## src/rtl/ring_pkg.sv

```systemverilog
// Shared ring-pattern definitions: FSM states plus the rotate/one-hot helpers that
// both the generator and the receiver use, so the two ends agree on direction.
package ring_pkg;

  localparam int RING_MAX_W = 32;

  typedef enum logic [1:0] {HUNT, VERIFY, LOCKED} ring_state_t;

  // Vectors are zero-extended to RING_MAX_W; n is the live pattern width.
  function automatic logic [RING_MAX_W-1:0] ring_mask(input int n);
    return (n >= RING_MAX_W) ? '1 : ((RING_MAX_W'(1) << n) - RING_MAX_W'(1));
  endfunction

  // Bit i moves to bit i+1; the top live bit wraps to bit 0.
  function automatic logic [RING_MAX_W-1:0] rotl(input logic [RING_MAX_W-1:0] x, input int n);
    logic [RING_MAX_W-1:0] xm;
    xm = x & ring_mask(n);
    return ((xm << 1) | (xm >> (n - 1))) & ring_mask(n);
  endfunction

  function automatic logic onehot(input logic [RING_MAX_W-1:0] x, input int n);
    logic [RING_MAX_W-1:0] xm;
    xm = x & ring_mask(n);
    return (xm != '0) && ((xm & (xm - RING_MAX_W'(1))) == '0);
  endfunction

endpackage

```

## src/rtl/ring_sync.sv

```systemverilog
// N-bit two-flop synchroniser for the asynchronous ring pins.
module ring_sync #(
  parameter int W = 2
) (
  input  logic         i_clk,
  input  logic         i_resetn,
  input  logic [W-1:0] i_d,
  output logic [W-1:0] o_q
);

  logic [W-1:0] r_meta;
  logic [W-1:0] r_q;

  always_ff @(posedge i_clk) begin
    if (!i_resetn) begin
      r_meta <= '0;
      r_q    <= '0;
    end else begin
      r_meta <= i_d;
      r_q    <= r_meta;
    end
  end

  assign o_q = r_q;

endmodule

```

## src/rtl/ring_rx.sv

```systemverilog
// Ring-pattern receiver: synchronises the pins, hunts for phase, locks after a run of
// matches, then pulses o_err and counts (saturating) every sample breaking the rotation.
module ring_rx
  import ring_pkg::*;
#(
  parameter int N           = 2,
  parameter int LOCK_COUNT  = 4,
  parameter int UNLOCK_ERRS = 2,
  parameter int CNT_W       = 16
) (
  input  logic             i_clk,
  input  logic             i_resetn,
  input  logic [N-1:0]     i_i,
  input  logic             i_en,
  input  logic             i_clr,
  output logic             o_locked,
  output logic             o_err,
  output logic [CNT_W-1:0] o_errcnt
);

  localparam int MATCH_W = $clog2(LOCK_COUNT + 1);
  localparam int MISS_W  = $clog2(UNLOCK_ERRS + 1);

  logic [N-1:0]       w_s;
  logic [N-1:0]       w_rot_s;
  logic [N-1:0]       w_rot_e;
  logic               w_s_onehot;
  logic               w_match;

  ring_state_t        r_state;
  logic [N-1:0]       r_exp;
  logic [MATCH_W-1:0] r_matches;
  logic [MISS_W-1:0]  r_misses;
  logic               r_locked;
  logic               r_err;
  logic [CNT_W-1:0]   r_errcnt;

  ring_sync #(.W(N)) u_sync (
    .i_clk    (i_clk),
    .i_resetn (i_resetn),
    .i_d      (i_i),
    .o_q      (w_s)
  );

  assign w_rot_s    = N'(rotl(RING_MAX_W'(w_s), N));
  assign w_rot_e    = N'(rotl(RING_MAX_W'(r_exp), N));
  assign w_s_onehot = onehot(RING_MAX_W'(w_s), N);
  assign w_match    = (w_s == r_exp);

  always_ff @(posedge i_clk) begin
    if (!i_resetn) begin
      r_state   <= HUNT;
      r_exp     <= '0;
      r_matches <= '0;
      r_misses  <= '0;
      r_locked  <= 1'b0;
      r_err     <= 1'b0;
      r_errcnt  <= '0;
    end else begin
      r_err <= 1'b0;
      if (i_en) begin
        case (r_state)
          HUNT: begin
            if (w_s_onehot) begin
              r_exp     <= w_rot_s;
              r_matches <= '0;
              r_state   <= VERIFY;
            end
          end
          VERIFY: begin
            if (w_match) begin
              r_exp <= w_rot_e;
              if (r_matches == MATCH_W'(LOCK_COUNT - 1)) begin
                r_matches <= '0;
                r_state   <= LOCKED;
                r_locked  <= 1'b1;
              end else begin
                r_matches <= r_matches + 1'b1;
              end
            end else begin
              r_matches <= '0;
              r_state   <= HUNT;
            end
          end
          LOCKED: begin
            if (w_match) begin
              r_exp    <= w_rot_e;
              r_misses <= '0;
            end else begin
              r_err <= 1'b1;
              if (r_errcnt != '1) r_errcnt <= r_errcnt + 1'b1;
              // Resync on a clean one-hot sample so a single slipped phase costs one error.
              r_exp <= w_s_onehot ? w_rot_s : w_rot_e;
              if (r_misses == MISS_W'(UNLOCK_ERRS - 1)) begin
                r_misses <= '0;
                r_state  <= HUNT;
                r_locked <= 1'b0;
              end else begin
                r_misses <= r_misses + 1'b1;
              end
            end
          end
          default: begin
            r_state  <= HUNT;
            r_locked <= 1'b0;
          end
        endcase
        // Clear overrides a same-cycle increment; the error pulse above is kept.
        if (i_clr) r_errcnt <= '0;
      end
    end
  end

  assign o_locked = r_locked;
  assign o_err    = r_err;
  assign o_errcnt = r_errcnt;

endmodule

```

## config.mk

```make
export PLATFORM = asap7
export DESIGN_NAME = ring_rx
export DESIGN_NICKNAME = d
export VERILOG_FILES = /design/src/rtl/ring_pkg.sv /design/src/rtl/ring_sync.sv /design/src/rtl/ring_rx.sv
export SDC_FILE = /design/constraint.sdc
export NUM_CORES = 1
export LEC_CHECK = 0
export BUFFER_PORTS_ARGS = -buffer_cell BUFx2_ASAP7_75t_R
export CAP_MARGIN = 20
export CORE_MARGIN = 0.75
export CORE_UTILIZATION = 58
export CORNER = TC
export DETAILED_ROUTE_END_ITERATION = 7
export PLACE_DENSITY = 0.9
export SYNTH_ARGS = -nofsm -noshare
export SYNTH_HDL_FRONTEND = slang
export SYNTH_HIERARCHICAL = 1
export SYNTH_MINIMUM_KEEP_SIZE = 0
export SYNTH_SLANG_ARGS = --single-unit
```

## constraint.sdc

```tcl
# times in ps, capacitances in fF
create_clock -name i_clk -period 344 [get_ports i_clk]
set_input_delay 17.2 -clock i_clk [delete_from_list [all_inputs] [get_ports i_clk]]
set_output_delay 17.2 -clock i_clk [all_outputs]
set_load 10 [all_outputs]
```

# Word-level counts from Yosys, hierarchy flattened

Index checks and enable logic that the tools add are counted.

Input port bits: 6
Bits in registers: 31
Word-level logic and storage cells: 72

Equality and inequality tests: 13
Reductions and logical operators: 15
Bitwise logic cells: 4
Multiplexer cells: 27
Add/subtract/negate cells: 4

Operators with widths:

| operator                | count |
|---|---|
| $mux W16                | 4 |
| $and A2 B32 Y32         | 1 |
| $logic_not A32 Y1       | 1 |
| $reduce_bool A32 Y1     | 1 |
| $mux W2                 | 11 |
| $add A16 B1 Y16 const B | 1 |
| $ne A16 B16 Y1 const B  | 1 |
| $ne A2 B2 Y1 const B    | 6 |
| $pmux W2 S3             | 2 |
| $mux W3                 | 3 |
| $reduce_and A4 Y1       | 2 |
| $pmux W3 S2             | 1 |
| $reduce_and A3 Y1       | 2 |
| $reduce_and A6 Y1       | 1 |
| $reduce_bool A2 Y1      | 3 |
| $mux W1                 | 5 |
| $reduce_and A5 Y1       | 1 |
| $eq A2 B1 Y1 const B    | 2 |
| $or A2 B1 Y2            | 2 |
| $add A3 B1 Y3 const B   | 1 |
| $eq A3 B2 Y1 const B    | 1 |
| $ne A3 B3 Y1 const B    | 1 |
| $pmux W1 S3             | 1 |
| $reduce_bool A3 Y1      | 1 |
| other kinds (8)         | 8 |

# Longest topological paths before layout

Gate-level depths: netlist of the first run.

Word-level depth: 7
Mapped depth: 7
Mapped depth without buffers: 6

# By module

Netlist of the first run, hierarchy kept.

By module, submodules not included:

| module    | area an instance (µm²) | cells each | times used |
|---|---|---|---|
| ring_rx   | 24.771                 | 202        | 1 |
| ring_sync | 1.691                  | 12         | 1 |

# Least setup slack after synthesis of the first run

OpenSTA, ideal clock, no wires.

Path type: reg2reg
From: register r_errcnt[13] (netlist: o_errcnt[13])
To: register r_errcnt[14] (netlist: o_errcnt[14])
Arrival: 263.5 ps
Library setup time: 20.2 ps
Stages on the path, launching flop included: 7
Path slack: 60.4 ps
Buffers on the path: 1
Cells stage by stage: DFFHQNx1 > INVx1 > AND4x1 > AO221x2 > BUFx6f > AO21x1 > AND3x2

Longest elaborated chain between the ends: 5
Elaborated cells between the ends (all ways): 8
Classes of those cells: add/sub: 1; eq/ne: 1; mux: 4; reduce/logical: 2

RTL lines:

| item                   | RTL line       | RTL |
|---|---|---|
| from (decl)            | ring_rx.sv:36  | `logic [CNT_W-1:0] r_errcnt;` |
| from (signal assigned) | ring_rx.sv:91  | `if (r_errcnt != '1) r_errcnt <= r_errcnt + 1'b1;` |
| $add A16 B1 Y16        | ring_rx.sv:91  |  |
| $mux W16               | ring_rx.sv:91  |  |
| $mux W16               | ring_rx.sv:86  | `if (w_match) begin` |
| $mux W16               | ring_rx.sv:62  | `case (r_state)` |
| $mux W16               | ring_rx.sv:109 | `if (i_clr) r_errcnt <= '0;` |

Several ways; a longest one is shown, not always the timed one. The select of a mux whose other input is x is not followed.
A chain may end at the register's enable or synchronous reset.

# Worst setup path in the final report of the first run

From: register r_errcnt[5] (netlist: o_errcnt[5])
To: register r_errcnt[3] (netlist: o_errcnt[3])

Longest elaborated chain between the ends: 3

RTL lines:

| item                                | RTL line |
|---|---|
| $ne A16 B16 Y1                      | ring_rx.sv:91 |
| $reduce_bool A2 Y1 (no source line) | - |
| $reduce_and A4 Y1 (no source line)  | - |

Every way passes these cells.

==> results of run 1 <==
## kinds of logic after synthesis
family	Yosys count	share of synthesized area
AND/OR/NAND/NOR	76	0.275
AO/OA/AOI/OAI	62	0.273
buffers and inverters	42	0.0920
flip-flops	31	0.342
XOR/XNOR	3	0.0182
## layout make-up
type	count	area (µm²)	share of cell area
clock buffer	8	0.671	0.0222
inverter	31	1.41	0.0467
multi-input combinational	141	15.0	0.495
sequential	31	9.04	0.299
tap	48	1.40	0.0463
timing repair buffer	36	2.74	0.0906
## path summary, 6_finish.rpt
kind | end | from | cells past startpoint
worst max-delay path | o_errcnt[3]$_SDFFE_PN0P_ | o_errcnt[5]$_SDFFE_PN0P_ | 6
worst min register to register | u_sync/o_q[0]$_SDFF_PN0_ | u_sync/r_meta[0]$_SDFF_PN0_ | 2
worst min-delay path | o_err$_SDFF_PN0_ | i_en | 3
worst max register to register | o_errcnt[3]$_SDFFE_PN0P_ | o_errcnt[5]$_SDFFE_PN0P_ | 6
## synth_stat cells (all sizes together), types with 8 or more instances
cell / n / share of area
OA21: 13 / 0.050
AND3: 12 / 0.040
AOI21: 8 / 0.035
INV: 31 / 0.053
DFFHQN: 31 / 0.34
AO21: 15 / 0.050
BUF: 11 / 0.039
NAND2: 10 / 0.033
OA211: 8 / 0.035
NOR2: 8 / 0.026
AND2: 15 / 0.050
## what timing repair did
| action | CTS | global route |
|---|---|---|
| gates resized for setup | 0 | 0 |
| hold buffers | 5 | 0 |
| hold endpoints to repair | 3 | 0 |
## critical path: stages (launching register included)
cell	delay, ps
DFFHQNx1	68
OR5x2	70
NOR3x1	24
AOI221x1	44
BUFx3	38
AO21x1	25
AOI21x1	12
## routing by layer
| layer | global-route usage | vias to the layer above | part of all wire |
|---|---|---|---|
| M1 | - | 818 | - |
| M2 | 0.205 | 1054 | 0.39 |
| M3 | 0.176 | 108 | 0.48 |
| M4 | 0.0277 | 23 | 0.091 |
| M5 | 0.0311 | 0 | 0.030 |
| M6 | 0 | 0 | 0 |
| M7 | 0 | - | 0 |
## power groups by stage
stage                     combinational [mW]  sequential, mW  clock, mW
after detailed placement              0.0381           0.116          0
after global routing                  0.0412           0.111     0.0688
after floorplan                       0.0348           0.115          0
after CTS                             0.0391           0.111     0.0651
after global placement                0.0377           0.116          0
final                                 0.0393           0.111     0.0646
## flip-flops by register name, summed over array words and instances, names as in the netlist
signal and cells:
r_matches 3, r_misses 2, o_err 1, u_sync/r_meta 2, r_exp 2, o_errcnt 16
r_state 2, u_sync/o_q 2, o_locked 1
## metrics by stage
stage / setup WS [ps] / total power, mW / instances
floorplan: 60.4 / 0.150 / 214
global placement: 58.6 / 0.153 / 282
detailed placement: 53.9 / 0.154 / 282
CTS: 49.9 / 0.215 / 295
global route: 38.0 / 0.221 / 295
finish: 46.8 / 0.215 / 295
==> impl_results.md, run 1 <==
* Hold/Removal Path Class: primary input to flip-flop
* Fin crit share at 0.864
* Leak at 28.0 nW
* Clock power share at 0.300
* Ys Warns at 33
* Fmax at 3360 MHz
* CTS tree: done
* Clock Tree Root: BUFx2
* Fillers at 220
* Iter 0 DRT Violations at 32
* R2R setup slack at 47 ps
* Wire per inst at 1.56 µm
* # rows at 24
* Status: completed
* TNS Setup at 0 ps
* Share of layout cells above drive strength 1 at 0.405
* Chip Height at 8.25 µm
* Post-synthesis sequential area ratio at 0.342
* H-tree depth at 2
* Sw frac at 0.283
* Reg power frac at 0.517
* Internal power at 154 µW
* Worst slew pin tran at 111 ps
* M3 wire length at 221 µm
* Switching power at 60.9 µW
* RSZ-0062 raised after global routing: no
* Detailed-route DRC error count at 0
* Mean post-synth cell area at 0.124 µm²
* Initial Utilization at 0.610
* M2 WL at 181 µm
* Final Hold Viols at 0
* 1st-pass router iterations at 3
* Req. time, crit path at 381 ps
* Worst skew pair latency at 51 ps
* Largest net degree at the start of global routing at 35
* Power share of the combinational group at 0.183
* Yosys cell types at 37
* All-Layer GR Usage at 0.0907
* Remaining global-route overflow at 0
* Max cap viols at 0
* Vias at 2003
* Port bufs at 23
* Skew final at 4.16 ps
* Critical path fanouts, max at 6
* Dominant synthesized flop cell: DFFHQNx1
* Final nets at 252
* Util after Layout at 0.697
* Detailed Place HPWL at 342 µm
* Worst-path clk slew at 30 ps
* Commonest non-fill, non-tap cell in the layout: BUFx2
* RePlAce Congestion at 0.517
* Worst hold slack at 4.01 ps
* Final setup viols at 0
* Post-Syn Instances at 214
* Ant diodes at 0
* Total nets after synthesis at 220
* I/O pins at 24
* Synthesized area at 26.5 µm²
* Clk buf depth at 2
* First-pass GRT wire length at 788 µm
* Final ANT Viol Nets at 0
* Final Cell Area at 30.3 µm²
* Flops & latches, synth at 31
* Total Wirelength at 460 µm
* Core Region at 43.4 µm²
* Post-CTS setup buffers at 0
* CP Class: flip-flop to flip-flop
* Die ar. at 68.1 µm²
* Critical Path Sink Type: flip-flop
* Slew Limit Headroom at 0.652
* Clock buffer count from CTS at 5
* Most frequent cells in the layout: 34 x BUFx2, 31 x DFFHQNx1, 29 x INVx1
* Final min period at 297 ps
* Area delta synth->final at 14.3%
* Die span in x at 8.25 µm
* CP Data Arrival Time at 334 ps
* Total clock sinks at 31
* Via density at 6.79
* Startpoint types: flip-flop
* DR WL M4 at 42 µm
* Dpl cell area at 29.2 µm²
* Slew Limit Fails at 0
* Async SR Flop Fraction at 0
* Max VDD drop at 1.53 mV
* Cell Pwr Density at 7110 mW/mm²
* Vias in the first global route at 1872
Power figures use the tool's default switching activity.
==> run 2: changes to the inputs <==
Settings changed: CORE_UTILIZATION 58 to 53, PLACE_DENSITY 0.9 to 0.87.
Clock period 344 ps to 240 ps, I/O delays scaled along.
==> run 2 against run 1 <==
The flow now finishes with violations (setup timing). Register-to-register slack worse by 74 ps. Power rose by 52%. Core utilization grew 2.8 points. Largest power group unchanged.
==> impl_results.md, run 2 (synthesis gave the netlist of run 1 again) <==
* Req. time, crit path at 280 ps (was 381 ps)
* Worst-path cell chain: OR5x2 -> BUFx6f -> OR4x1 -> OA21x2 -> NOR2x1 -> AO32x2 (was OR5x2 -> NOR3x1 -> AOI221x1 -> BUFx3 -> AO21x1 -> AOI21x1)
* 1st-pass router iterations at 4 (was 3)
* Vias in the first global route at 1995 (was 1872)
* Hold/Removal Path Class: primary input to flip-flop (unchanged)
* RePlAce Congestion at 0.523 (was 0.517)
* Vias at 2226 (was 2003)
* Max cap viols at 0 (unchanged)
* Worst slew pin tran at 123 ps (was 111 ps)
* Detailed-route DRC error count at 0 (unchanged)
* Status: finished, violations left (was completed)
* M2 WL at 208 µm (was 181 µm)
* Leak at 36.4 nW (was 28.0 nW)
* M3 wire length at 267 µm (was 221 µm)
* Detailed Place HPWL at 368 µm (was 342 µm)
* Final Hold Viols at 0 (unchanged)
* CP Class: flip-flop to flip-flop (unchanged)
* Final setup viols at 15 (was 0)
* Via density at 6.64 (was 6.79)
* Slowest CP cell: OR5x2 (unchanged)
* Most frequent cells in the layout: 36 x BUFx3, 35 x BUFx2, 31 x DFFHQNx1 (was 34 x BUFx2, 31 x DFFHQNx1, 29 x INVx1)
* Critical Path Sink Type: flip-flop (unchanged)
* All-Layer GR Usage at 0.0881 (was 0.0907)
* Clock Tree Root: BUFx2 (unchanged)
* Total Wirelength at 542 µm (was 460 µm)
* H-tree depth at 2 (unchanged)
* Critical path fanouts, max at 3 (was 6)
* Pre-CTS setup slack at -28.7 ps (was 53.9 ps)
* Worst-path clk slew at 31 ps (was 30 ps)
* Worst skew pair latency at 51 ps (about the same)
* Area delta synth->final at 29.8% (was 14.3%)
* Ant diodes at 0 (unchanged)
* CTS tree: done (unchanged)
* RSZ-0062 raised after global routing: yes (was no)
* Max stage delay on crit path at 66 ps (was 70 ps)
* Total clock sinks at 31 (unchanged)
* Die span in x at 8.57 µm (was 8.25 µm)
* Fmax at 3750 MHz (was 3360 MHz)
* Max reg flops at 16 (unchanged)
* Final nets at 290 (was 252)
* Initial Utilization at 0.558 (was 0.610)
* Final ANT Viol Nets at 0 (unchanged)
* Chip Height at 8.57 µm (was 8.25 µm)
* DR WL M4 at 46 µm (was 42 µm)
* Slew Limit Fails at 0 (unchanged)
* Min setup slack post-route at -26.8 ps (was 46.8 ps)
* Startpoint types: flip-flop (unchanged)
* Clock buffer count from CTS at 5 (unchanged)
* Port bufs at 23 (unchanged)
* Slew Limit Headroom at 0.615 (was 0.652)
* Wire per inst at 1.62 µm (was 1.56 µm)
* Final min period at 267 ps (was 297 ps)
* Cell Pwr Density at 9510 mW/mm² (was 7110 mW/mm²)
* Clk buf depth at 2 (unchanged)
* Skew final at 4.41 ps (was 4.16 ps)
* Iter 0 DRT Violations at 49 (was 32)
* Commonest non-fill, non-tap cell in the layout: BUFx3 (was BUFx2)
* Die ar. at 73.4 µm² (was 68.1 µm²)
* Largest net degree at the start of global routing at 35 (unchanged)
* PnR Total Power at 327 µW (was 215 µW)
* Core Region at 47.4 µm² (was 43.4 µm²)
* # rows at 25 (was 24)
* Max VDD drop at 2.36 mV (was 1.53 mV)
* CP Data Arrival Time at 307 ps (was 334 ps)
* Remaining global-route overflow at 0 (unchanged)
* Share of layout cells above drive strength 1 at 0.505 (was 0.405)
* First-pass GRT wire length at 852 µm (was 788 µm)
* Fin crit share at 1.11 (was 0.864)
* Violated checks: setup timing
* I/O pins at 24 (unchanged)
-- run 2: critical path: cells and delay by family (launching register included) --
| family | cells | cell delay, ps |
|---|---|---|
| buffers and inverters | 1 | 23 |
| and+or+nand+nor | 3 | 117 |
| DFF | 1 | 59 |
| AOI/OAI and AO/OA | 2 | 55 |
-- run 2: final cells by class --
cell class / instances / area (µm²)
inverter: 31 / 1.47
sequential: 31 / 9.04
multi-input combinational: 142 / 15.3
clock buffer: 8 / 0.671
fill: 231 / 13.0
timing repair buffer: 73 / 6.43
tap: 50 / 1.46
-- run 2: routing by layer --
| metal | vias to the layer above | GRT usage | share of wire |
|---|---|---|---|
| M1 | 898 | - | - |
| M2 | 1143 | 0.197 | 0.38 |
| M3 | 158 | 0.174 | 0.49 |
| M4 | 27 | 0.0220 | 0.085 |
| M5 | 0 | 0.0340 | 0.033 |
| M6 | 0 | 0 | 0 |
| M7 | - | 0 | 0 |
-- run 2: final timing paths --
check | from | end | slack, ps | depth (start not counted)
max | o_errcnt[6]$_SDFFE_PN0P_ | o_errcnt[11]$_SDFFE_PN0P_ | -27 | 6
min | i_clr | o_errcnt[15]$_SDFFE_PN0P_ | 8 | 3
max reg2reg | o_errcnt[6]$_SDFFE_PN0P_ | o_errcnt[11]$_SDFFE_PN0P_ | -27 | 6
min reg2reg | u_sync/r_meta[0]$_SDFF_PN0_ | u_sync/o_q[0]$_SDFF_PN0_ | 60 | 2
-- run 2: stage by stage --
stage / util / hold WS [ps] / instance area, µm² / setup TNS [ps] / cells
2_1_floorplan: - / 14.1 / 26.5 / -322 / 214
3_3_place_gp: 0.679 / 34.5 / 32.2 / -238 / 314
3_5_place_dp: 0.679 / 34.7 / 32.2 / -312 / 314
4_1_cts: 0.713 / 7.64 / 33.8 / -278 / 331
5_1_grt: 0.725 / 5.91 / 34.4 / -319 / 335
6_report: 0.725 / 7.94 / 34.4 / -244 / 335
-- run 2: repair_timing --
item	4_1_cts	5_1_grt
cloned	1	0
endpoints found under the hold margin	3	0
endpoints found under the setup margin	17	18
gates resized for setup	4	4
hold buffers	6	0
setup buffers	2	4
pin swaps	13	18
-- run 2: power breakdown --
part           internal (mW)  total, mW  switching, mW
Sequential             0.156      0.158        0.00225
Combinational         0.0373     0.0746         0.0372
Clock                 0.0403     0.0937         0.0535
Total                  0.234      0.327         0.0929
==> run 3: changes to the inputs <==
Settings changed: ABC_AREA from default to 1, CORE_UTILIZATION 53 to 54.
==> run 3 against run 2 <==
The flow still finishes with violations (setup timing). Count of clock-buffer cells in the layout unchanged. Clock power increased by 94%. Routed wire length increased by 29%. Via count increased by 12%. Sequential power about the same. Sequential cell count unchanged. Synthesized area increased by 19%. Sequential share of layout area decreased by 5.2 points. Global-route usage increased by 0.89 points. Critical endpoint is now o_errcnt[9]$_SDFFE_PN0P_. Largest power group is now the clock network.
==> impl_results.md, run 3 <==
* Critical Path Sink Type: flip-flop (unchanged)
* Slew Limit Headroom at 0.742 (was 0.615)
* # rows at 28 (was 25)
* M4 Usage GRT at 0.0259 (was 0.0220)
* Area delta synth->final at 36.0% (was 29.8%)
* Yosys cell types at 25 (was 37)
* Slew Limit Fails at 0 (unchanged)
* Top-area cell type share of the netlist area at 0.287 (was 0.342)
* Util after Layout at 0.745 (was 0.725)
* Worst-path clk slew at 33 ps (was 31 ps)
* Placed cell count at 378 (was 314)
* Total nets after synthesis at 263 (was 220)
* Vias at 2502 (was 2226)
* Final nets at 355 (was 290)
* Synthesized area at 31.5 µm² (was 26.5 µm²)
* Final ANT Viol Nets at 0 (unchanged)
* Final Hold Viols at 0 (unchanged)
* All-Layer GR Usage at 0.0970 (was 0.0881)
* Largest net degree at the start of global routing at 18 (was 35)
* Worst slew pin tran at 82.4 ps (was 123 ps)
* Max stage delay on crit path at 70 ps (was 66 ps)
* Violated checks: setup timing (unchanged)
* Detailed Place HPWL at 448 µm (was 368 µm)
* Commonest cells post-synth: 33 x NAND2x1, 33 x NOR2x1, 32 x AOI21x1 (was 31 x DFFHQNx1, 29 x INVx1, 15 x AND2x2)
* Most Crowded Layer GR: M3 (was M2)
* CTS tree: done (unchanged)
* Area of the multi-input gates at 20.8 µm² (was 15.3 µm²)
* Ys Warns at 33 (unchanged)
* Via density at 6.16 (was 6.64)
* CP Data Arrival Time at 296 ps (was 307 ps)
* Mean post-synth cell area at 0.123 µm² (was 0.124 µm²)
* First-pass GRT wire length at 1.05 mm (was 852 µm)
* Req. time, crit path at 280 ps (about the same)
* Wire per inst at 1.72 µm (was 1.62 µm)
* Area contributors post-synth: DFFHQNx1 29%, AOI21x1 12%, NAND2x1 9.2% (was DFFHQNx1 34%, OA21x2 5.0%, AND2x2 5.0%)
* Final setup viols at 17 (was 15)
* Clk buf depth at 2 (unchanged)
* M2 WL at 238 µm (was 208 µm)
* Final min period at 256 ps (was 267 ps)
* Fmax at 3910 MHz (was 3750 MHz)
* Register area at 9.04 µm² (unchanged)
* Total clock sinks at 31 (unchanged)
* RePlAce Congestion at 0.559 (was 0.523)
* Async SR Flop Fraction at 0 (unchanged)
* Fillers at 248 (was 231)
* Core Region at 57.6 µm² (was 47.4 µm²)
* Min setup slack post-route at -15.7 ps (was -26.8 ps)
* Clock Tree Root: BUFx2 (unchanged)
* Most frequent cells in the layout: 53 x BUFx3, 32 x AOI21x1, 32 x BUFx2 (was 36 x BUFx3, 35 x BUFx2, 31 x DFFHQNx1)
* Ant diodes at 0 (unchanged)
* Fin crit share at 1.07 (was 1.11)
* Vias in the first global route at 2360 (was 1995)
* Port bufs at 23 (unchanged)
* Max reg flops at 16 (unchanged)
* Chip Height at 9.14 µm (was 8.57 µm)
* I/O pins at 24 (unchanged)
* Startpoint types: flip-flop (unchanged)
* Worst-path cell chain: NOR2x2 -> NAND2x2 -> NOR2x2 -> NAND2x2 -> OAI21x1 -> BUFx6f -> INVx6 -> NAND2x1 -> AOI21x1 (was OR5x2 -> BUFx6f -> OR4x1 -> OA21x2 -> NOR2x1 -> AO32x2)
* Share of layout cells above drive strength 1 at 0.471 (was 0.505)
* Post-Syn Instances at 257 (was 214)
* M3 wire length at 387 µm (was 267 µm)
* Clock buffer count from CTS at 5 (unchanged)
* DR WL M4 at 61 µm (was 46 µm)
* Synth area leader: DFFHQNx1 (unchanged)
* Initial Utilization at 0.548 (was 0.558)
* RSZ-0062 raised after global routing: yes (unchanged)
* 1st-pass router iterations at 3 (was 4)
* Slowest CP cell: DFFHQNx1 (was OR5x2)
* H-tree depth at 2 (unchanged)
* Max cap viols at 0 (unchanged)
* Cell Pwr Density at 9410 mW/mm² (was 9510 mW/mm²)
* Post-synthesis sequential area ratio at 0.287 (was 0.342)
* Hold/Removal Path Class: primary input to flip-flop (unchanged)
* M3 Resource Use GR at 0.210 (was 0.174)
* Max VDD drop at 3.49 mV (was 2.36 mV)
* Status: finished, violations left (unchanged)
* Detailed-route DRC error count at 0 (unchanged)
* Remaining global-route overflow at 0 (unchanged)
* M2 Usage GRT at 0.208 (was 0.197)
* Worst skew pair latency at 54 ps (was 51 ps)
* Die span in x at 9.14 µm (was 8.57 µm)
* CP Class: flip-flop to flip-flop (unchanged)
* Skew final at 4.95 ps (was 4.41 ps)
* Dominant synthesized flop cell: DFFHQNx1 (unchanged)
* Total Wirelength at 700 µm (was 542 µm)
* Commonest non-fill, non-tap cell in the layout: BUFx3 (unchanged)
* Die ar. at 83.5 µm² (was 73.4 µm²)
* Critical path fanouts, max at 4 (was 3)
* Flops & latches, synth at 31 (unchanged)
* Fin cells at 406 (was 335)
* Iter 0 DRT Violations at 28 (was 49)
* Leak at 45.2 nW (was 36.4 nW)
[run 3: cell types whose count changed after synthesis, moves of 7 or more]
cell / delta
OA211x2: -8
NOR2x1: +25
OAI21x1: +12
NAND2x2: +12
AND4x1: -7
NAND2x1: +23
NOR2x2: +8
AO21x1: -10
AND2x2: -7
OA21x2: -7
AOI21x1: +24
[run 3: final cells by class]
cell class                      instances  area share
Clock buffer                            8      0.0337
Inverter                               39      0.0469
Multi-Input combinational cell        183       0.486
Sequential cell                        31       0.211
Tap cell                               56      0.0381
Timing Repair Buffer                   88       0.181
Timing Repair inverter                  1     0.00272
[run 3: stage by stage]
stage | cell area, µm² | setup slack [ps] | hold slack [ps] | TNS [ps] | total power [mW]
floorplan | 31.6 | -41.4 | 14.2 | -546 | 0.206
global placement | 38.7 | -1.10 | 34.7 | -4.02 | 0.220
detailed placement | 38.7 | -4.62 | 35.1 | -30.8 | 0.221
CTS | 41.7 | -3.65 | 1.92 | -10.8 | 0.399
global route | 42.9 | -22.5 | 3.13 | -307 | 0.410
finish | 42.9 | -15.7 | 2.92 | -170 | 0.403
[run 3: worst paths after layout]
path	start	cells after the start	slack, ps	endpoint
setup / recovery	o_errcnt[1]$_SDFFE_PN0P_	9	-16	o_errcnt[9]$_SDFFE_PN0P_
hold / removal	i_clr	4	3	o_errcnt[5]$_SDFFE_PN0P_
setup reg to reg	o_errcnt[1]$_SDFFE_PN0P_	9	-16	o_errcnt[9]$_SDFFE_PN0P_
hold reg to reg	u_sync/r_meta[1]$_SDFF_PN0_	1	52	u_sync/o_q[1]$_SDFF_PN0_
[run 3: critical path, delay by kind of cell, from the launching register on]
family | cells | cell delay, ps
AOI/OAI and AO/OA | 2 | 33
buffers and inverters | 2 | 42
DFF | 1 | 70
and+or+nand+nor | 5 | 93
[run 3: report_power, final]
part           internal (mW)  switching (mW)  leakage, nW
combinational         0.0261          0.0386         36.3
clock                  0.121          0.0607         2.08
sequential             0.154         0.00237         6.82
total                  0.301           0.102         45.2
[run 3: kinds of logic after synthesis]
logic type / Yosys count / share of synthesized area
AND/OR/NAND/NOR: 116 / 0.383
AO/OA/AOI/OAI: 60 / 0.216
buffers and inverters: 43 / 0.0777
flip-flops: 31 / 0.287
XOR/XNOR: 7 / 0.0365
[run 3: repair_timing]
item                                    CTS  global route
endpoints found under the hold margin     2             0
resized for setup                        10            14
endpoints found under the setup margin   16            22
gates cloned                              2             0
setup buffers                             7             8
pin swaps                                 2            16
hold buffers                              4             0
[run 3: routing by layer]
layer | part of all wire | vias to the layer above
M1 | - | 986
M2 | 0.34 | 1342
M3 | 0.55 | 153
M4 | 0.087 | 21
M5 | 0.019 | 0
M6 | 0 | 0
M7 | 0 | -
